This run uses the ASAP7 PDK with modified .lib files. The gates' delay, capacitance and power values were changed, so the results differ from those of the original ASAP7. The other PDK files (.lef, .gds, wire RC) are unchanged.

**src/rtl/fetch_stage.sv**
```systemverilog
// Instruction fetch stage: owns the program counter and runs the
// req/ack fetch from instruction memory and the valid/ready hand-off to decode.
module fetch_stage #(
    parameter int unsigned             PC_WIDTH    = 8,
    parameter int unsigned             INSTR_WIDTH = 8,
    parameter logic [PC_WIDTH-1:0]     RESET_PC    = '0
) (
    input  logic                   clk,
    input  logic                   rst_n,
    input  logic                   enable,
    input  logic [PC_WIDTH-1:0]    next_pc,
    output logic [PC_WIDTH-1:0]    pc,
    output logic                   imem_req,
    output logic [PC_WIDTH-1:0]    imem_addr,
    input  logic                   imem_ack,
    input  logic [INSTR_WIDTH-1:0] imem_rdata,
    output logic [INSTR_WIDTH-1:0] instr,
    output logic                   instr_valid,
    input  logic                   instr_ready,
    output logic [7:0]             fetch_count
);

    typedef enum logic [1:0] {
        IDLE = 2'b00,
        REQ  = 2'b01,
        HOLD = 2'b10
    } state_t;

    state_t state;

    // The request address is the pc itself; pc only moves on retire,
    // so the address cannot change while a request is outstanding.
    assign imem_addr = pc;

    // Fetch sequencer: IDLE -> REQ -> HOLD -> (REQ | IDLE), outputs registered.
    always_ff @(posedge clk or negedge rst_n) begin
        if (!rst_n) begin
            state       <= IDLE;
            pc          <= RESET_PC;
            imem_req    <= 1'b0;
            instr       <= '0;
            instr_valid <= 1'b0;
            fetch_count <= 8'h00;
        end else begin
            case (state)
                IDLE: begin
                    imem_req    <= 1'b0;
                    instr_valid <= 1'b0;
                    if (enable) begin
                        state    <= REQ;
                        imem_req <= 1'b1;
                    end
                end
                REQ: begin
                    // Stay here until memory answers; the wait is unbounded.
                    if (imem_ack) begin
                        state       <= HOLD;
                        instr       <= imem_rdata;
                        instr_valid <= 1'b1;
                        imem_req    <= 1'b0;
                    end
                end
                HOLD: begin
                    // Single-entry buffer: no new request until decode takes it.
                    if (instr_ready) begin
                        pc          <= next_pc;
                        instr_valid <= 1'b0;
                        fetch_count <= fetch_count + 8'd1;
                        if (enable) begin
                            state    <= REQ;
                            imem_req <= 1'b1;
                        end else begin
                            state    <= IDLE;
                            imem_req <= 1'b0;
                        end
                    end
                end
                default: begin
                    // Unreachable encoding: recover to a quiet IDLE.
                    state       <= IDLE;
                    imem_req    <= 1'b0;
                    instr_valid <= 1'b0;
                end
            endcase
        end
    end

endmodule

```
**config.mk**
```make
export PLATFORM = asap7
export DESIGN_NAME = fetch_stage
export DESIGN_NICKNAME = d
export VERILOG_FILES = /design/src/rtl/fetch_stage.sv
export SDC_FILE = /design/constraint.sdc
export NUM_CORES = 1
export LEC_CHECK = 0
export BUFFER_PORTS_ARGS = -buffer_cell BUFx2_ASAP7_75t_R
export CAP_MARGIN = 30
export CORE_MARGIN = 1.5
export CORE_UTILIZATION = 23
export CORNER = TC
export CTS_BUF_LIST = BUFx4_ASAP7_75t_R
export CTS_CLUSTER_SIZE = 20
export DETAILED_ROUTE_END_ITERATION = 10
export PLACE_DENSITY = 0.53
export SLEW_MARGIN = 20
export SYNTH_ARGS = -nofsm -noshare
export SYNTH_HDL_FRONTEND = slang
export SYNTH_SLANG_ARGS = --single-unit
export TC_NLDM_LIB_FILES = /design/modified/asap7sc7p5t_AO_RVT_TT_nldm_211120.lib /design/modified/asap7sc7p5t_INVBUF_RVT_TT_nldm_220122.lib /design/modified/asap7sc7p5t_OA_RVT_TT_nldm_211120.lib /design/modified/asap7sc7p5t_SIMPLE_RVT_TT_nldm_211120.lib /design/modified/asap7sc7p5t_SEQ_RVT_TT_nldm_220123.lib
```
**constraint.sdc**
```tcl
# times in ps, capacitances in fF
create_clock -name clk -period 340 [get_ports clk]
set_input_delay 0 -clock clk [delete_from_list [all_inputs] [get_ports clk]]
set_output_delay 0 -clock clk [all_outputs]
set_load 3 [all_outputs]
```
**asap7_excerpts/config.mk**
```make
# Excerpt of asap7/config.mk
# A value set with ?= is a default, which the design's own settings replace.
export DONT_USE_CELLS          = *x1p*_ASAP7* *xp*_ASAP7*
export DONT_USE_CELLS          += SDF* ICG*
export MIN_ROUTING_LAYER       ?= M2
export MIN_CLK_ROUTING_LAYER   ?= M4
export MAX_ROUTING_LAYER       ?= M7
```
**asap7_excerpts/tech.lef**
```lef
# Excerpt of asap7/lef/asap7_tech_1x_201209.lef
LAYER M1
  TYPE ROUTING ;
  DIRECTION VERTICAL ;
  PITCH 0.036 ;
  WIDTH 0.018 ;
END M1
LAYER M2
  TYPE ROUTING ;
  DIRECTION HORIZONTAL ;
  WIDTH 0.018 ;
  PITCH 0.045 0.036 ;
END M2
LAYER M3
  TYPE ROUTING ;
  DIRECTION VERTICAL ;
  PITCH 0.036 ;
  WIDTH 0.018 ;
END M3
LAYER M4
  TYPE ROUTING ;
  DIRECTION HORIZONTAL ;
  PITCH 0.048 ;
  WIDTH 0.024 ;
END M4
LAYER M5
  TYPE ROUTING ;
  DIRECTION VERTICAL ;
  PITCH 0.048 ;
  WIDTH 0.024 ;
END M5
LAYER M6
  TYPE ROUTING ;
  DIRECTION HORIZONTAL ;
  PITCH 0.064 ;
  WIDTH 0.032 ;
END M6
LAYER M7
  TYPE ROUTING ;
  DIRECTION VERTICAL ;
  PITCH 0.064 ;
  WIDTH 0.032 ;
  TYPE ROUTING ;
  DIRECTION VERTICAL ;
END M7
# Excerpt of asap7/lef/asap7sc7p5t_28_R_1x_220121a.lef
SITE asap7sc7p5t
  CLASS CORE ;
  SIZE 0.054 BY 0.270 ;
END asap7sc7p5t
```
**asap7_excerpts/setRC.tcl**
```tcl
# Excerpt of asap7/setRC.tcl
# kohm/um and fF/um, for estimates until the routed wires are extracted.
set_layer_rc -layer M2 -resistance 4.62311E-02 -capacitance 1.84542E-01
set_layer_rc -layer M3 -resistance 3.63251E-02 -capacitance 1.53955E-01
set_layer_rc -layer M4 -resistance 2.03083E-02 -capacitance 1.89434E-01
set_layer_rc -layer M5 -resistance 1.93005E-02 -capacitance 1.71593E-01
set_layer_rc -layer M6 -resistance 1.18619E-02 -capacitance 1.76146E-01
set_layer_rc -layer M7 -resistance 1.25311E-02 -capacitance 1.47030E-01
set_wire_rc -signal -resistance 3.23151E-02 -capacitance 1.73323E-01
set_wire_rc -clock -resistance 5.13971E-02 -capacitance 1.44549E-01
```
**asap7_excerpts/modified/cells.lib**
```liberty
/* modified .lib (not the original values) */
/* Excerpt of the modified library that the flow read. Cells: for some kinds of gate, the type with
   the most total area after synthesis of the first run. Some cells of the worst setup path after
   synthesis of the first run are included. Some of that path's arcs have their delay table, with
   only the index points near the path's slews and loads. Where several tables fit an arc's edges,
   the slowest sets its delay; tables that set no delay on this path are left out. Further tables
   are examples, with their first few index points only. Units and nominal conditions, the same in
   each file, are given once. Other cells, attributes and tables are omitted. */
/* /design/modified/asap7sc7p5t_AO_RVT_TT_nldm_211120.lib (modified) */
library (asap7sc7p5t_AO_RVT_TT_nldm_211120) {
  delay_model : table_lookup;
  capacitive_load_unit (1,ff);
  leakage_power_unit : "1pW";
  time_unit : "1ps";
  voltage_unit : "1V";
  input_threshold_pct_fall : 50;
  input_threshold_pct_rise : 50;
  nom_voltage : 0.7;
  output_threshold_pct_fall : 50;
  output_threshold_pct_rise : 50;
  slew_lower_threshold_pct_fall : 10;
  slew_lower_threshold_pct_rise : 10;
  slew_upper_threshold_pct_fall : 90;
  slew_upper_threshold_pct_rise : 90;
  lu_table_template (delay_template_7x7_x1) {
    variable_1 : input_net_transition;
    variable_2 : total_output_net_capacitance;
  }
  power_lut_template (power_template_7x7_x1) {
    variable_1 : input_transition_time;
    variable_2 : total_output_net_capacitance;
  }
  cell (AO21x1_ASAP7_75t_R) {
    area : 0.08748;
    leakage_power () {
      value : 223.253;
    }
    pin (Y) {
      direction : output;
      function : "(A1 * A2) + (B)";
      timing () {
        related_pin : "A1";
        timing_sense : positive_unate;
        timing_type : combinational;
        cell_rise (delay_template_7x7_x1) {
          index_1 ("5, 10, 20");
          index_2 ("0.72, 1.44");
          values ( \
            "32.3107, 38.6525", \
            "34.4577, 40.7964", \
            "38.4013, 44.7468" \
          );
        }
      }
      internal_power () {
        related_pin : "B";
        when : "(!A1 * !A2)";
        rise_power (power_template_7x7_x1) {
          index_1 ("5, 10");
          index_2 ("0.72, 1.44");
          values ( \
            "0.127351, 0.132459", \
            "0.122109, 0.126929" \
          );
        }
      }
    }
    pin (A1) {
      direction : input;
      capacitance : 0.683911;
      rise_capacitance : 0.683911;
      fall_capacitance : 0.673399;
    }
    pin (A2) {
      direction : input;
      capacitance : 0.701125;
      rise_capacitance : 0.701125;
      fall_capacitance : 0.70062;
    }
    pin (B) {
      direction : input;
      capacitance : 0.702007;
      rise_capacitance : 0.694347;
      fall_capacitance : 0.702007;
    }
  }
}
/* /design/modified/asap7sc7p5t_INVBUF_RVT_TT_nldm_220122.lib (modified) */
library (asap7sc7p5t_INVBUF_RVT_TT_nldm_211120) {
  lu_table_template (delay_template_7x7_x1) {
    variable_1 : input_net_transition;
    variable_2 : total_output_net_capacitance;
  }
  power_lut_template (power_template_7x7_x1) {
    variable_1 : input_transition_time;
    variable_2 : total_output_net_capacitance;
  }
  cell (BUFx2_ASAP7_75t_R) {
    area : 0.0729;
    leakage_power () {
      value : 358.8;
    }
    pin (Y) {
      direction : output;
      function : "A";
      timing () {
        related_pin : "A";
        timing_sense : positive_unate;
        timing_type : combinational;
        cell_rise (delay_template_7x7_x1) {
          index_1 ("5, 10");
          index_2 ("1.44, 2.88");
          values ( \
            "21.0811, 25.2085", \
            "23.294, 27.3347" \
          );
        }
      }
    }
    pin (A) {
      direction : input;
      capacitance : 0.523593;
      rise_capacitance : 0.523593;
      fall_capacitance : 0.523545;
    }
  }
  cell (INVx1_ASAP7_75t_R) {
    area : 0.04374;
    leakage_power () {
      value : 122.27;
    }
    pin (Y) {
      direction : output;
      function : "!A";
      timing () {
        related_pin : "A";
        timing_sense : negative_unate;
        timing_type : combinational;
        cell_rise (delay_template_7x7_x1) {
          index_1 ("5, 10, 20");
          index_2 ("0.72, 1.44");
          values ( \
            "9.18651, 13.0889", \
            "11.5701, 15.4491", \
            "15.419, 20.3072" \
          );
        }
      }
      internal_power () {
        related_pin : "A";
        rise_power (power_template_7x7_x1) {
          index_1 ("5, 10");
          index_2 ("0.72, 1.44, 2.88");
          values ( \
            "0.136165, 0.139728, 0.142135", \
            "0.130185, 0.133547, 0.134576" \
          );
        }
      }
    }
    pin (A) {
      direction : input;
      capacitance : 0.68812;
      rise_capacitance : 0.68812;
      fall_capacitance : 0.687808;
    }
  }
}
/* /design/modified/asap7sc7p5t_SIMPLE_RVT_TT_nldm_211120.lib (modified) */
library (asap7sc7p5t_SIMPLE_RVT_TT_nldm_211120) {
  lu_table_template (delay_template_7x7_x1) {
    variable_1 : input_net_transition;
    variable_2 : total_output_net_capacitance;
  }
  cell (AND2x2_ASAP7_75t_R) {
    area : 0.08748;
    leakage_power () {
      value : 212.696;
    }
    pin (Y) {
      direction : output;
      function : "(A * B)";
      timing () {
        related_pin : "A";
        timing_sense : positive_unate;
        timing_type : combinational;
        cell_rise (delay_template_7x7_x1) {
          index_1 ("5, 10");
          index_2 ("1.44, 2.88");
          values ( \
            "30.4135, 36.0217", \
            "32.3093, 37.9006" \
          );
        }
      }
    }
    pin (A) {
      direction : input;
      capacitance : 0.463993;
      rise_capacitance : 0.463993;
      fall_capacitance : 0.451299;
    }
    pin (B) {
      direction : input;
      capacitance : 0.505269;
      rise_capacitance : 0.504984;
      fall_capacitance : 0.505269;
    }
  }
  cell (NAND2x1_ASAP7_75t_R) {
    area : 0.08748;
    leakage_power () {
      value : 110.395;
    }
    pin (Y) {
      direction : output;
      function : "(!A) + (!B)";
      timing () {
        related_pin : "A";
        timing_sense : negative_unate;
        timing_type : combinational;
        cell_rise (delay_template_7x7_x1) {
          index_1 ("5, 10, 20");
          index_2 ("0.72, 1.44");
          values ( \
            "13.4902, 17.3437", \
            "15.7203, 19.7002", \
            "20.4759, 24.3809" \
          );
        }
      }
    }
    pin (A) {
      direction : input;
      capacitance : 0.930772;
      rise_capacitance : 0.930772;
      fall_capacitance : 0.896733;
    }
    pin (B) {
      direction : input;
      capacitance : 0.930911;
      rise_capacitance : 0.929512;
      fall_capacitance : 0.930911;
    }
  }
  cell (NOR2x1_ASAP7_75t_R) {
    area : 0.08748;
    leakage_power () {
      value : 150.996;
    }
    pin (Y) {
      direction : output;
      function : "(!A * !B)";
      timing () {
        related_pin : "A";
        timing_sense : negative_unate;
        timing_type : combinational;
        cell_rise (delay_template_7x7_x1) {
          index_1 ("5, 10, 20");
          index_2 ("0.72, 1.44, 2.88");
          values ( \
            "11.1104, 14.469, 21.0856", \
            "12.9104, 16.2955, 22.9465", \
            "15.7682, 19.535, 26.2217" \
          );
        }
      }
    }
    pin (A) {
      direction : input;
      capacitance : 1.16158;
      rise_capacitance : 1.11794;
      fall_capacitance : 1.16158;
    }
    pin (B) {
      direction : input;
      capacitance : 1.17993;
      rise_capacitance : 1.17993;
      fall_capacitance : 1.17706;
    }
  }
  cell (OR3x1_ASAP7_75t_R) {
    area : 0.08748;
    leakage_power () {
      value : 230.173;
    }
    pin (Y) {
      direction : output;
      function : "(A) + (B) + (C)";
      timing () {
        related_pin : "A";
        timing_sense : positive_unate;
        timing_type : combinational;
        cell_fall (delay_template_7x7_x1) {
          index_1 ("20, 40, 80, 160");
          index_2 ("0.72, 1.44, 2.88");
          values ( \
            "46.2632, 51.8589, 61.0845", \
            "54.7998, 60.5221, 69.8473", \
            "67.5422, 73.4005, 82.9893", \
            "85.8758, 92.1202, 102.001" \
          );
        }
      }
    }
    pin (A) {
      direction : input;
      capacitance : 0.597424;
      rise_capacitance : 0.597424;
      fall_capacitance : 0.595306;
    }
    pin (B) {
      direction : input;
      capacitance : 0.558593;
      rise_capacitance : 0.54716;
      fall_capacitance : 0.558593;
    }
    pin (C) {
      direction : input;
      capacitance : 0.558881;
      rise_capacitance : 0.546383;
      fall_capacitance : 0.558881;
    }
  }
  cell (OR4x1_ASAP7_75t_R) {
    area : 0.10206;
    pin (Y) {
      direction : output;
      function : "(A) + (B) + (C) + (D)";
      timing () {
        related_pin : "D";
        timing_sense : positive_unate;
        timing_type : combinational;
        cell_fall (delay_template_7x7_x1) {
          index_1 ("5, 10, 20, 40");
          index_2 ("2.88, 5.76");
          values ( \
            "73.8562, 91.0918", \
            "75.4115, 92.6531", \
            "78.3515, 95.5821", \
            "83.6038, 100.829" \
          );
        }
      }
    }
    pin (A) {
      direction : input;
      capacitance : 0.602137;
      rise_capacitance : 0.602137;
      fall_capacitance : 0.598423;
    }
    pin (B) {
      direction : input;
      capacitance : 0.557374;
      rise_capacitance : 0.546485;
      fall_capacitance : 0.557374;
    }
    pin (C) {
      direction : input;
      capacitance : 0.553255;
      rise_capacitance : 0.542399;
      fall_capacitance : 0.553255;
    }
    pin (D) {
      direction : input;
      capacitance : 0.572904;
      rise_capacitance : 0.56034;
      fall_capacitance : 0.572904;
    }
  }
  cell (OR5x1_ASAP7_75t_R) {
    area : 0.11664;
    pin (Y) {
      direction : output;
      function : "(A) + (B) + (C) + (D) + (E)";
      timing () {
        related_pin : "E";
        timing_sense : positive_unate;
        timing_type : combinational;
        cell_fall (delay_template_7x7_x1) {
          index_1 ("20, 40, 80");
          index_2 ("0.72, 1.44, 2.88");
          values ( \
            "75.5271, 82.5878, 93.9444", \
            "80.5668, 87.6489, 98.9895", \
            "88.1285, 95.3416, 106.841" \
          );
        }
      }
    }
    pin (A) {
      direction : input;
      capacitance : 0.521828;
      rise_capacitance : 0.521828;
      fall_capacitance : 0.52045;
    }
    pin (B) {
      direction : input;
      capacitance : 0.474364;
      rise_capacitance : 0.462738;
      fall_capacitance : 0.474364;
    }
    pin (C) {
      direction : input;
      capacitance : 0.472686;
      rise_capacitance : 0.460727;
      fall_capacitance : 0.472686;
    }
    pin (D) {
      direction : input;
      capacitance : 0.473322;
      rise_capacitance : 0.461611;
      fall_capacitance : 0.473322;
    }
    pin (E) {
      direction : input;
      capacitance : 0.511003;
      rise_capacitance : 0.498444;
      fall_capacitance : 0.511003;
    }
  }
  cell (TIEHIx1_ASAP7_75t_R) {
    area : 0.04374;
    leakage_power () {
      value : 1.28018;
    }
    pin (H) {
      direction : output;
      function : "1";
    }
  }
  cell (XNOR2x1_ASAP7_75t_R) {
    area : 0.17496;
    pin (Y) {
      direction : output;
      function : "(A * B) + (!A * !B)";
      timing () {
        related_pin : "B";
        timing_sense : positive_unate;
        timing_type : combinational;
        when : "A";
        cell_fall (delay_template_7x7_x1) {
          index_1 ("10, 20, 40");
          index_2 ("0.72, 1.44");
          values ( \
            "36.4346, 41.0339", \
            "43.1224, 47.7291", \
            "54.142, 58.8337" \
          );
        }
      }
    }
    pin (A) {
      direction : input;
      capacitance : 1.32202;
      rise_capacitance : 1.29313;
      fall_capacitance : 1.32202;
    }
    pin (B) {
      direction : input;
      capacitance : 1.31922;
      rise_capacitance : 1.30973;
      fall_capacitance : 1.31922;
    }
  }
  cell (XNOR2x2_ASAP7_75t_R) {
    area : 0.16038;
    leakage_power () {
      value : 536.939;
    }
    pin (Y) {
      direction : output;
      function : "(A * B) + (!A * !B)";
    }
    pin (A) {
      direction : input;
      capacitance : 0.84621;
      rise_capacitance : 0.842502;
      fall_capacitance : 0.84621;
    }
    pin (B) {
      direction : input;
      capacitance : 0.818103;
      rise_capacitance : 0.818103;
      fall_capacitance : 0.72712;
    }
  }
}
/* /design/modified/asap7sc7p5t_SEQ_RVT_TT_nldm_220123.lib (modified) */
library (asap7sc7p5t_SEQ_RVT_TT_nldm_220123) {
  lu_table_template (delay_template_7x7) {
    variable_1 : input_net_transition;
    variable_2 : total_output_net_capacitance;
  }
  power_lut_template (passive_power_template_7x1) {
    variable_1 : input_transition_time;
  }
  cell (DFFASRHQNx1_ASAP7_75t_R) {
    area : 0.37908;
    leakage_power () {
      value : 476.116;
    }
    pin (QN) {
      direction : output;
      function : "IQN";
      timing () {
        related_pin : "CLK";
        timing_sense : non_unate;
        timing_type : rising_edge;
        cell_fall (delay_template_7x7) {
          index_1 ("5, 10");
          index_2 ("1.44, 2.88, 5.76");
          values ( \
            "69.1783, 79.9872, 95.9679", \
            "71.2309, 82.045, 98.0257" \
          );
        }
      }
    }
    pin (CLK) {
      direction : input;
      capacitance : 0.453641;
      rise_capacitance : 0.453641;
      fall_capacitance : 0.451874;
      internal_power () {
        when : "(!D * !RESETN * !SETN * !QN)";
        rise_power (passive_power_template_7x1) {
          index_1 ("5, 10");
          values ( \
            "0.413872, 0.409367" \
          );
        }
      }
    }
    pin (D) {
      direction : input;
      capacitance : 0.550445;
      rise_capacitance : 0.550445;
      fall_capacitance : 0.54758;
    }
    pin (RESETN) {
      direction : input;
      capacitance : 0.724994;
      rise_capacitance : 0.724994;
      fall_capacitance : 0.722578;
    }
    pin (SETN) {
      direction : input;
      capacitance : 1.05786;
      rise_capacitance : 1.0557;
      fall_capacitance : 1.05786;
    }
    ff (IQN,IQNN) {
      clear : "!SETN";
      clocked_on : "CLK";
      next_state : "!D";
      preset : "!RESETN";
    }
  }
}
```
The following results are with the modified .lib, not the original.
# After elaboration in Yosys (flattened, before gate mapping)
# Index checks and enable logic that the tools add are counted.
# Widths: inputs -> output; s select.
# op_classes
addsub,1
eq_ne,5
mux,12
n_reduce_logical,5
# op_table
operator,n
$add 8x1->8 const B,1
$mux 1,6
$mux 2,3
$ne 2x2->1 const B,3
$pmux 2 s3,1
$reduce_and 2->1,3
$pmux 1 s3,1
$reduce_and 3->1,1
$eq 2x1->1 const B,1
$eq 2x2->1 const B,1
$logic_not 2->1,1
$pmux 1 s2,1
# totals
register_bits,28
input_bits,21
out_inout_bits,34
word_cells,29

# Depth between registers and ports, before layout
# Gate-level depths: netlist of the first run.
# depth
word_depth,3
depth_mapped,7
ltp_nobuf,4

# Worst setup path before layout of the first run
# Ideal clock, no wire load.
# synth_timing
kind,register to register
start,register fetch_count[0]
end,register fetch_count[7]
setup_time_ps,12.6
t_arrival_ps,351.6
required_ps,327.4
slack_ps,-24.2
path_stages_with_launch,5
n_path_buf,0
synth_period_minus_slack_ps,364.2
path_cell_list,DFFASRHQNx1 > OR3x1 > OR4x1 > OR5x1 > XNOR2x1
# synth_between
elab_chain_cells,1
# synth_rtl
item,line_no,rtl
start: declaration,20,output logic [7:0] fetch_count
start signal: assignment,68,fetch_count <= fetch_count + 8'd1;
$add 8x1->8,68,
# Every way passes these cells.
# A chain may end at the register's enable or synchronous reset.

# Worst setup path after layout of the first run
# layout_timing
start,register fetch_count[1]
end,register fetch_count[7]
# Same word-level chain as after synthesis.

# The excerpt's cells in the synthesized netlist of the first run
# synth_cells_by_type
lib_cell,n,total_area_um2
DFFASRHQNx1,28,10.614
AO21x1,18,1.575
INVx1,30,1.312
NOR2x1,11,0.962
AND2x2,10,0.875
BUFx2,12,0.875
XNOR2x2,5,0.802
OR3x1,4,0.350
XNOR2x1,2,0.350
OR4x1,2,0.204
OR5x1,1,0.117
NAND2x1,1,0.087
TIEHIx1,1,0.044
types not in the excerpt (5),9,0.948
all cells,134,19.114

# Slew, load and delay along the worst setup path after synthesis of the first run
# Ideal clock, no wire load.
# synth_path_start
kind,register to register
launch_clock_arrival_ps,0.0
# synth_path_arcs
lib_cell,arc,edge_in_out,input_transition_ps,output_load_fF,cell_delay_ps,t_out_ps
DFFASRHQNx1,CLK -> QN,rise -> fall,0.0,2.72,76.8,76.8
OR3x1,A -> Y,fall -> fall,44.1,0.57,54.9,131.7
OR4x1,D -> Y,fall -> fall,18.4,3.55,81.9,213.6
OR5x1,E -> Y,fall -> fall,52.5,1.32,88.9,302.4
XNOR2x1,B -> Y,fall -> fall,32.9,0.55,49.1,351.5
# synth_path_end
t_arrival_ps,351.5
required_ps,327.4
slack_ps,-24.2

The following results are with the modified .lib, not the original.
==> results of run 1 <==
==> what timing repair did <==
item,in CTS,in global routing
hold endpoints to repair,47,0
gates resized for setup,0,0
setup endpoints to repair,3,4
setup buffers,1,0
pin swaps,3,1
hold buffers,32,0
==> critical path: cells and delay by family, from the launching register on <==
kind	cells	cell delay [ps]
and+or+nand+nor	3	216
DFF	1	80
xor gates and xnor gates	1	50
==> final cells by class <==
type / instances / area, um2
fillers: 427 / 52.05
multi-input cells: 61 / 6.124
flip-flops and latches: 28 / 10.61
tie cells: 28 / 1.225
clock buffers: 3 / 0.3062
repair buffers: 96 / 7.144
inverters: 31 / 1.371
clock inverters: 1 / 0.07290
well taps: 66 / 1.925
==> cells in the mapped netlist <==
master	number
AO32x1	2
XNOR2x1	2
XNOR2x2	5
AO21x1	18
OR3x1	4
AND2x2	10
AND3x1	2
OR5x1	1
NAND2x1	1
INVx2	1
INVx1	30
AO22x1	3
NOR2x1	11
OR4x1	2
BUFx3	1
TIEHIx1	1
DFFASRHQNx1	28
BUFx2	12
==> registers in the layout, summed over array words and instances (netlist names) <==
register / cells
state: 2
imem_req: 1
imem_addr: 8
instr_valid: 1
fetch_count: 8
instr: 8
==> cell usage in the layout (no fill, tap or decap), drive strengths merged <==
cell type and instances:
AO21 18, OR5 1, AO22 3, BUF 99, OR3 4, NOR2 11, AND2 10, NAND2 1
AND3 2, INV 32, OR4 2, TIEHI 28, XNOR2 7, AO32 2, DFFASRHQN 28
==> layer usage <==
layer / global-route usage (%) / vias to the layer above / share of wire [%]
M7: 0 / - / 0
M4: 1.156 / 37 / 5.3
M2: 7.771 / 788 / 42
M3: 6.930 / 76 / 45
M5: 1.744 / 0 / 7.7
M1: - / 596 / -
M6: 0 / 0 / 0
==> power breakdown <==
part           switching (mW)  internal, mW  total [mW]
Sequential             0.0300         0.242       0.272
Clock                  0.0303        0.0159      0.0463
Combinational           0.139         0.132       0.271
Total                   0.199         0.390       0.589
==> cells by family after synthesis <==
group | after synthesis
simple gates | 31
xor+xnor | 7
other cells | 1
buf+inv | 44
compound gates | 23
flops | 28
==> per-stage QoR <==
step                      setup TNS (ps)  power (mW)  util (%)
after floorplan                   -45.45      0.4731         -
after global placement            -14.60      0.5462     32.25
after detailed placement          -21.90      0.5468     32.25
after CTS                         -16.03      0.5982     35.71
after global routing              -33.76      0.6136     35.61
final                             -14.45      0.5893     35.61
==> worst paths after layout <==
kind / slack (ps) / start / to / cells after the start
setup / recovery: -11 / fetch_count[1]$_DFFE_PN0P_ / fetch_count[7]$_DFFE_PN0P_ / 4
max in group asynchronous: 301 / rst_n / imem_addr[2]$_DFFE_PN0P_ / 4
hold / removal: 5 / rst_n / fetch_count[7]$_DFFE_PN0P_ / 4
min in group clk: 6 / imem_rdata[5] / instr[5]$_DFFE_PN0P_ / 4
setup reg to reg: -11 / fetch_count[1]$_DFFE_PN0P_ / fetch_count[7]$_DFFE_PN0P_ / 4
hold reg to reg: 90 / fetch_count[7]$_DFFE_PN0P_ / fetch_count[7]$_DFFE_PN0P_ / 2
==> results.md, run 1 <==
* Status: complete, but fails checks
* Violated checks: negative setup slack
* Final Slew Violations at 0
* Synth unique cells at 18
* #FFs+latches synth at 28
* Layout cell share with drive strength beyond 1 at 46.77%
* TritonCTS Buffers at 3
* Routability cong. at 0.4857
* Critical path cell sequence: OR3x1 > OR4x1 > OR5x1 > XNOR2x1
* Routed vias/inst at 4.768
* Sequential-to-total area share from yosys stat at 55.53%
* Root Driver: BUFx4
* Syn Area/Cell at 0.1426 um2
* First-pass DRT Iterations at 2
* Post-synth top area share at 55.53%
* Chip width at 12.12 um
* Compound-cell area share of the yosys netlist at 11.52%
* Ys Warns at 1
* Drt total wl at 417 um
* Global-route wire length before repair at 695 um
* WL/cell at 1.328 um
* Maximum buffer depth of the clock tree at 2
* CP Data Required Time at 405 ps
* Simple-gate share of the synthesized area at 14.49%
* Hold WC Path Type: input port to async pin
* Input/output buffers at 54
* Crit Path Class: flip-flop to flip-flop
* Largest net degree at the start of global routing at 29
* Pleak at 40.26 nW
* # IOs at 55
* Worst slack, placed at -12.13 ps
* Finished layout cell area at 28.78 um2
* Core Region at 80.83 um2
* CTS H-tree lvls at 1
* Layout area overhead at 50.57%
* Vias at 1497
* CTS Sinks at 28
* Setup ws final at -10.84 ps
* Final period utilization at 103.2%
* CP peak stage delay at 90 ps
* Clk Latency, worst-skew pair at 69 ps
* M4 wire len at 22 um
* DRC Markers at 0
* Rel. slew slack at 54.37%
* Vias in the first global route at 1541
* F_max at 2850 MHz
* Area share of fa/ha/maj cells after synthesis at 0%
* Worst Clk Skew at 3.642 ps
* Chip height at 12.12 um
* CP Launch Type: flip-flop
* DR iter-0 viols at 6
* Crit. End Element: flip-flop
* Die area at 146.8 um2
* Mapped cell area at 19.11 um2
* Final hold vios at 0
* Clock transition at the registers of the reported paths at 37 ps
* GRT Overall Usage at 3.599%
* Actual slew at the worst max-slew pin at 146.0 ps
* Num rows at 33
* DP HPWL at 318.6 um
* Final cell count without fillers at 314
* Synth area leaders: DFFASRHQNx1, AO21x1, INVx1, NOR2x1, AND2x2
* Grt total ovfl at 0
* Max IR drop VDD at 3106 uV
* DRT antenna net count at 0
* Inst Count DP at 278
* M3 routed WL at 186 um
* Critical Path AT at 416 ps
* Largest area contributor in the netlist: DFFASRHQNx1
* Worst path slowest cell: OR5x1
* Starting Density at 23.65%
* Post-synthesis xor/xnor area fraction at 6.026%
* CTS tree: built
* Fin Hold WS at 4.845 ps
* Critical path fanouts, max at 5
* Power Density at 20480 nW/um2
* Cell Area, Placed at 26.07 um2
* Min Tclk post-route at 350.8 ps
* Post-layout net count at 270
* Antenna diodes at 0
* Cells after synthesis at 134
* Max_cap viols at 0
* RSZ-0062 raised after global routing: true
* Largest family of logic cells by synthesized area: simple AND/OR/NAND/NOR gates
* Final setup vio count at 2
* M2 WL at 175 um
No activity file was read; power rests on OpenSTA's default activity.
==> inputs of run 2 (changes only) <==
CORE_ASPECT_RATIO = 0.75   (was not set)
The following results are with the modified .lib, not the original.
==> run 2 against run 1 <==
Against the previous run:
- via count is 1.4% lower
- non-clock buffer count is 2 lower
- sequential share of layout area is 0.67 points higher
- sequential power hardly changed
- maximum frequency is 3.2% higher
- largest power group is now combinational logic
- critical path type unchanged
- cell count is 4.1% lower
- the run now ends clean
- clock power is 9.5% lower
- first-iteration DRC count grew to 6.5 times the previous value
==> results.md, run 2 (same netlist as run 1, synthesis figures left out) <==
* # IOs at 55 (unchanged)
* Actual slew at the worst max-slew pin at 145.6 ps (-0.3735 ps)
* Final setup vio count at 0 (-2)
* Maximum buffer depth of the clock tree at 2 (unchanged)
* Chip height at 10.90 um (-10%)
* Chip width at 13.53 um (+12%)
* Min Tclk post-route at 339.8 ps (-11.01 ps)
* CTS Sinks at 28 (unchanged)
* Drt total wl at 436 um (+4.6%)
* Leading cell type in the layout, fill and taps excluded: BUFx2
* CP Launch Type: flip-flop
* Critical Path AT at 404 ps (-12 ps)
* Die area at 147.4 um2 (+0.39%)
* RSZ-0062 raised after global routing: true
* Layout cell share with drive strength beyond 1 at 46.53% (-0.24 points)
* DRC Markers at 0 (unchanged)
* Rel. slew slack at 54.49% (+0.12 points)
* Input/output buffers at 54 (unchanged)
* Max IR drop VDD at 5249 uV (+69%)
* Global-route wire length before repair at 684 um (-1.6%)
* Final hold vios at 0 (unchanged)
* Worst Clk Skew at 2.137 ps (-1.505 ps)
* Layout area overhead at 47.91%
* Commonest non-fill, non-tap cells in the layout: BUFx2, INVx1, DFFASRHQNx1, TIEHIx1, AO21x1
* CP peak stage delay at 88 ps (-2 ps)
* Post-layout net count at 268 (-0.74%)
* Largest net degree at the start of global routing at 29 (unchanged)
* Root Driver: BUFx4
* CTS tree: built
* Starting Density at 24.13% (+0.49 points)
* Inst Count DP at 266 (-4.3%)
* Clock transition at the registers of the reported paths at 34 ps (-3 ps)
* Routability cong. at 0.4910 (+1.1%)
* WL/cell at 1.449 um (+9.1%)
* GRT Overall Usage at 3.579% (-0.020 points)
* Critical path fanouts, max at 4 (-1)
* CP Data Required Time at 404 ps (about the same)
* Max_cap viols at 0 (unchanged)
* Crit Path Class: flip-flop to flip-flop
* Vias at 1476 (-1.4%)
* CTS H-tree lvls at 1 (unchanged)
* Power, Total at 0.5889 mW (about the same)
* Num rows at 28 (-15%)
* Clk Latency, worst-skew pair at 66 ps (-3 ps)
* First-pass DRT Iterations at 2 (unchanged)
* Power Density at 20830 nW/um2 (+1.7%)
* Worst path slowest cell: OR5x1
* Hold WC Path Type: input port to flip-flop
* DR iter-0 viols at 39 (+33)
* Grt total ovfl at 0 (unchanged)
* F_max at 2943 MHz (+3.2%)
* Crit. End Element: flip-flop
* Vias in the first global route at 1446 (-6.2%)
* Routed vias/inst at 4.904 (+2.9%)
* TritonCTS Buffers at 3 (unchanged)
* Final Slew Violations at 0 (unchanged)
* Core Region at 79.20 um2 (-2.0%)
* Status: complete, no violations
* Final period utilization at 99.95% (-3.2 points)
* Antenna diodes at 0 (unchanged)
* DP HPWL at 328.5 um (+3.1%)
* DRT antenna net count at 0 (unchanged)
* Final cell count without fillers at 301 (-4.1%)
* Pleak at 39.22 nW (-2.6%)
* Critical path cell sequence: OR3x1 > OR4x1 > OR5x1 > XNOR2x1
run 2: cell count changes in the layout (fill, tap and decap cells not counted), sizes merged:
cell	change
BUF	-2
INV	-1
run 2: path summary, 6_finish.rpt:
kind | start | to | slack, ps | cells past startpoint
worst max register to register | fetch_count[0]$_DFFE_PN0P_ | fetch_count[7]$_DFFE_PN0P_ | 0.2 | 4
min in group asynchronous | rst_n | instr[4]$_DFFE_PN0P_ | 9 | 4
worst min-delay path | imem_rdata[5] | instr[5]$_DFFE_PN0P_ | 8 | 4
worst max-delay path | fetch_count[0]$_DFFE_PN0P_ | fetch_count[7]$_DFFE_PN0P_ | 0.2 | 4
max in group asynchronous | rst_n | imem_addr[2]$_DFFE_PN0P_ | 298 | 4
worst min register to register | fetch_count[7]$_DFFE_PN0P_ | fetch_count[7]$_DFFE_PN0P_ | 90 | 2
run 2: cell type report:
| type | instances | area (um2) |
|---|---|---|
| clock buffer | 3 | 0.3062 |
| fill | 407 | 50.93 |
| inverter | 31 | 1.371 |
| multi-input combinational | 61 | 6.138 |
| sequential | 28 | 10.61 |
| tap | 56 | 1.633 |
| tie | 28 | 1.225 |
| timing repair buffer | 94 | 6.984 |
run 2: power by group:
group	leakage, nW	switching (mW)	internal (mW)
sequential	7.95	0.0292	0.243
clock	0.942	0.0273	0.0146
combinational	30.3	0.142	0.133
total	39.2	0.198	0.391
run 2: routing by layer:
| metal | vias up | part of all wire [%] | GRT usage, % | wire length, um |
|---|---|---|---|---|
| M1 | 593 | - | - | - |
| M2 | 766 | 40 | 7.558 | 173 |
| M3 | 84 | 45 | 6.675 | 197 |
| M4 | 33 | 7.8 | 1.710 | 34 |
| M5 | 0 | 6.9 | 1.616 | 30 |
| M6 | 0 | 0 | 0 | 0 |
| M7 | - | 0 | 0 | 0 |
run 2: repair_timing:
action                                 CTS  global route
gates resized for setup                  1             0
gates cloned                             0             0
setup endpoints to repair                6             2
setup buffers                            0             1
pin swaps                                2             0
endpoints found under the hold margin   47             0
hold buffers                            31             0
run 2: critical path: cells and delay by family, from the launching register on:
family | cells | cell delay (ps)
simple gates | 3 | 208
xor+xnor | 1 | 50
flops | 1 | 78
run 2: metrics by stage:
step / setup TNS [ps] / area, um2 / utilization, % / setup WS [ps] / hold slack (ps)
after floorplan: -45.45 / 20.31 / - / -21.23 / -25.18
after global placement: -2.101 / 25.60 / 32.33 / -1.408 / 30.16
after detailed placement: -15.53 / 25.60 / 32.33 / -2.296 / 31.07
after CTS: -1.607 / 28.18 / 35.59 / -1.607 / 7.422
after global routing: -8.399 / 28.27 / 35.70 / -5.274 / 5.676
final: 0 / 28.27 / 35.70 / 0.1689 / 8.465
==> inputs of run 3 (changes only) <==
CTS_BUF_LIST = BUFx8_ASAP7_75t_R   (was BUFx4_ASAP7_75t_R)
PLACE_DENSITY = not set   (was 0.53)
The following results are with the modified .lib, not the original.
==> run 3 against run 2 <==
Against the previous run:
- the flow now finishes with violations (negative setup slack)
- flip-flop and latch count unchanged
- cell count down 6.3%
- combinational power down 3%
- clock-buffer cell count up 1
- clock skew up 0.088 ps
- final area down 3.8%
- die area unchanged
- global-route usage down 0.098 points
- worst setup slack worse by 0.53 ps
- worst hold slack worse by 8.2 ps
- highest routed layer unchanged
==> results.md, run 3 (same netlist as run 1, synthesis figures left out) <==
* Status: complete, but fails checks
* Violated checks: negative setup slack
* Routability cong. at 0.4853 (-1.2%)
* Min Tclk post-route at 340.4 ps (+0.5311 ps)
* Critical Path AT at 392 ps (-12 ps)
* Cell Area, Placed at 25.69 um2 (+0.34%)
* Max_cap viols at 0 (unchanged)
* Grt total ovfl at 0 (unchanged)
* DRT antenna net count at 0 (unchanged)
* Final core utilization at 34.33% (-1.4 points)
* Setup bufs post-CTS at 0 (unchanged)
* Vias at 1390 (-5.8%)
* Clock transition at the registers of the reported paths at 23 ps (-11 ps)
* Maximum buffer depth of the clock tree at 2 (unchanged)
* # IOs at 55 (unchanged)
* Clk Latency, worst-skew pair at 57 ps (-9 ps)
* Input/output buffers at 54 (unchanged)
* CP Data Required Time at 392 ps (-12 ps)
* Routed vias/inst at 4.929 (+0.52%)
* Chip width at 13.53 um (unchanged)
* Critical path fanouts, max at 4 (unchanged)
* Power, Total at 0.6057 mW (+2.9%)
* Pleak at 37.33 nW (-4.8%)
* Commonest non-fill, non-tap cells in the layout: BUFx2, INVx1, DFFASRHQNx1, TIEHIx1, AO21x1
* Die area at 147.4 um2 (unchanged)
* Drt total wl at 417 um (-4.4%)
* Crit. End Element: flip-flop
* Seq. cell area at 10.61 um2 (unchanged)
* Global-route wire length before repair at 661 um (-3.4%)
* Final period utilization at 100.1% (+0.16 points)
* Reg2reg path depth at 4 (unchanged)
* RSZ-0062 raised after global routing: true
* TritonCTS Buffers at 3 (unchanged)
* Post-layout net count at 248 (-7.5%)
* CP delay by family, top: simple AND/OR/NAND/NOR gates
* Num rows at 28 (unchanged)
* Final setup vio count at 1 (+1)
* Hold WC Path Type: input port to async pin
* Multi-input logic area at 6.124 um2 (-0.24%)
* Antenna diodes at 0 (unchanged)
* Worst r2r src: fetch_count[0]$_DFFE_PN0P_
* Root Driver: BUFx8
* DP HPWL at 325.4 um (-0.94%)
* Finished layout cell area at 27.19 um2 (-3.8%)
* CP Launch Type: flip-flop
* Critical path cell sequence: OR3x1 > OR4x1 > OR5x1 > XNOR2x1
* Worst path bufs/invs at 0 (unchanged)
* Starting Density at 24.13% (unchanged)
* Final hold vios at 0 (unchanged)
* Worst Clk Skew at 2.225 ps (+0.08784 ps)
* DR iter-0 viols at 29 (-26%)
* Largest net degree at the start of global routing at 29 (unchanged)
* DRC Markers at 0 (unchanged)
* CP peak stage delay at 87 ps (about the same)
* Max IR drop VDD at 5094 uV (-3.0%)
* Layout cell share with drive strength beyond 1 at 41.59% (-4.9 points)
* CTS H-tree lvls at 1 (unchanged)
* R2R Path End: fetch_count[7]$_DFFE_PN0P_
* F_max at 2938 MHz (-0.16%)
* Rel. slew slack at 53.59% (-0.90 points)
* Final Slew Violations at 0 (unchanged)
* Worst path slowest cell: OR5x1
* Vias in the first global route at 1389 (-3.9%)
* First-pass DRT Iterations at 2 (unchanged)
* Power Density at 22280 nW/um2 (+6.9%)
* Flop2flop setup slack at -0.4 ps (about the same)
* GRT Overall Usage at 3.481% (-0.098 points)
* Crit Path Class: flip-flop to flip-flop
* CTS Sinks at 28 (unchanged)
* Fill count at 381 (-6.4%)
* Actual slew at the worst max-slew pin at 148.5 ps (+2.887 ps)
* WL/cell at 1.479 um (+2.1%)
* Layout area overhead at 42.26%
* Resized cells post-CTS at 0 (-1)
* Chip height at 10.90 um (unchanged)
* CTS tree: built
* Setup ws final at -0.3622 ps (-0.5311 ps)
* Core Region at 79.20 um2 (unchanged)
* Leading cell type in the layout, fill and taps excluded: BUFx2
[run 3: per-layer routing]
metal	track usage (%)	up-vias	wire length, um
M2	7.271	737	175
M5	1.178	0	24
M4	2.090	32	34
M7	0	-	0
M1	-	553	-
M3	6.533	68	183
M6	0	0	0
[run 3: power breakdown]
group	switching, mW	leakage (nW)	total [mW]	internal, mW
Sequential	0.0298	7.95	0.273	0.243
Clock	0.0291	2.51	0.0651	0.0360
Combinational	0.139	26.9	0.267	0.128
Total	0.198	37.3	0.606	0.408
[run 3: through the flow]
stage	TNS (ps)	instances	setup slack, ps	hold WS (ps)
detailed placement	-7.271	267	-4.993	29.36
floorplan	-45.45	161	-21.23	-25.18
global placement	-2.761	267	-2.761	28.89
CTS	-2.903	282	-2.903	0.5722
global route	-9.689	282	-9.689	2.466
finish	-0.3622	282	-0.3622	0.2831
[run 3: repair_timing]
| action | in CTS | in global routing |
|---|---|---|
| endpoints found under the hold margin | 37 | 0 |
| hold buffers | 11 | 0 |
| pin swaps | 1 | 0 |
| endpoints found under the setup margin | 1 | 1 |
[run 3: worst register-to-register path, stage delays in order, from the launching register on]
cell         delay, ps
DFFASRHQNx1         75
OR3x1               52
OR4x1               69
OR5x1               88
XNOR2x1             50
[run 3: layout make-up]
type	instances	area share, %
Clock buffer	4	2.574
Multi-Input combinational cell	61	22.52
Tie cell	28	4.504
Sequential cell	28	39.03
Inverter	31	5.040
Timing Repair Buffer	74	20.32
Tap cell	56	6.005
[run 3: worst max path at each step]
stage                                     from                         end  slack [ps]  cells past startpoint
floorplan           fetch_count[0]$_DFFE_PN0P_  fetch_count[7]$_DFFE_PN0P_         -21                      4
global placement    fetch_count[0]$_DFFE_PN0P_  fetch_count[7]$_DFFE_PN0P_          -3                      4
detailed placement  fetch_count[0]$_DFFE_PN0P_  fetch_count[7]$_DFFE_PN0P_          -5                      4
CTS                 fetch_count[0]$_DFFE_PN0P_  fetch_count[7]$_DFFE_PN0P_          -3                      4
global route        fetch_count[1]$_DFFE_PN0P_  fetch_count[7]$_DFFE_PN0P_         -10                      4
finish              fetch_count[0]$_DFFE_PN0P_  fetch_count[7]$_DFFE_PN0P_        -0.4                      4
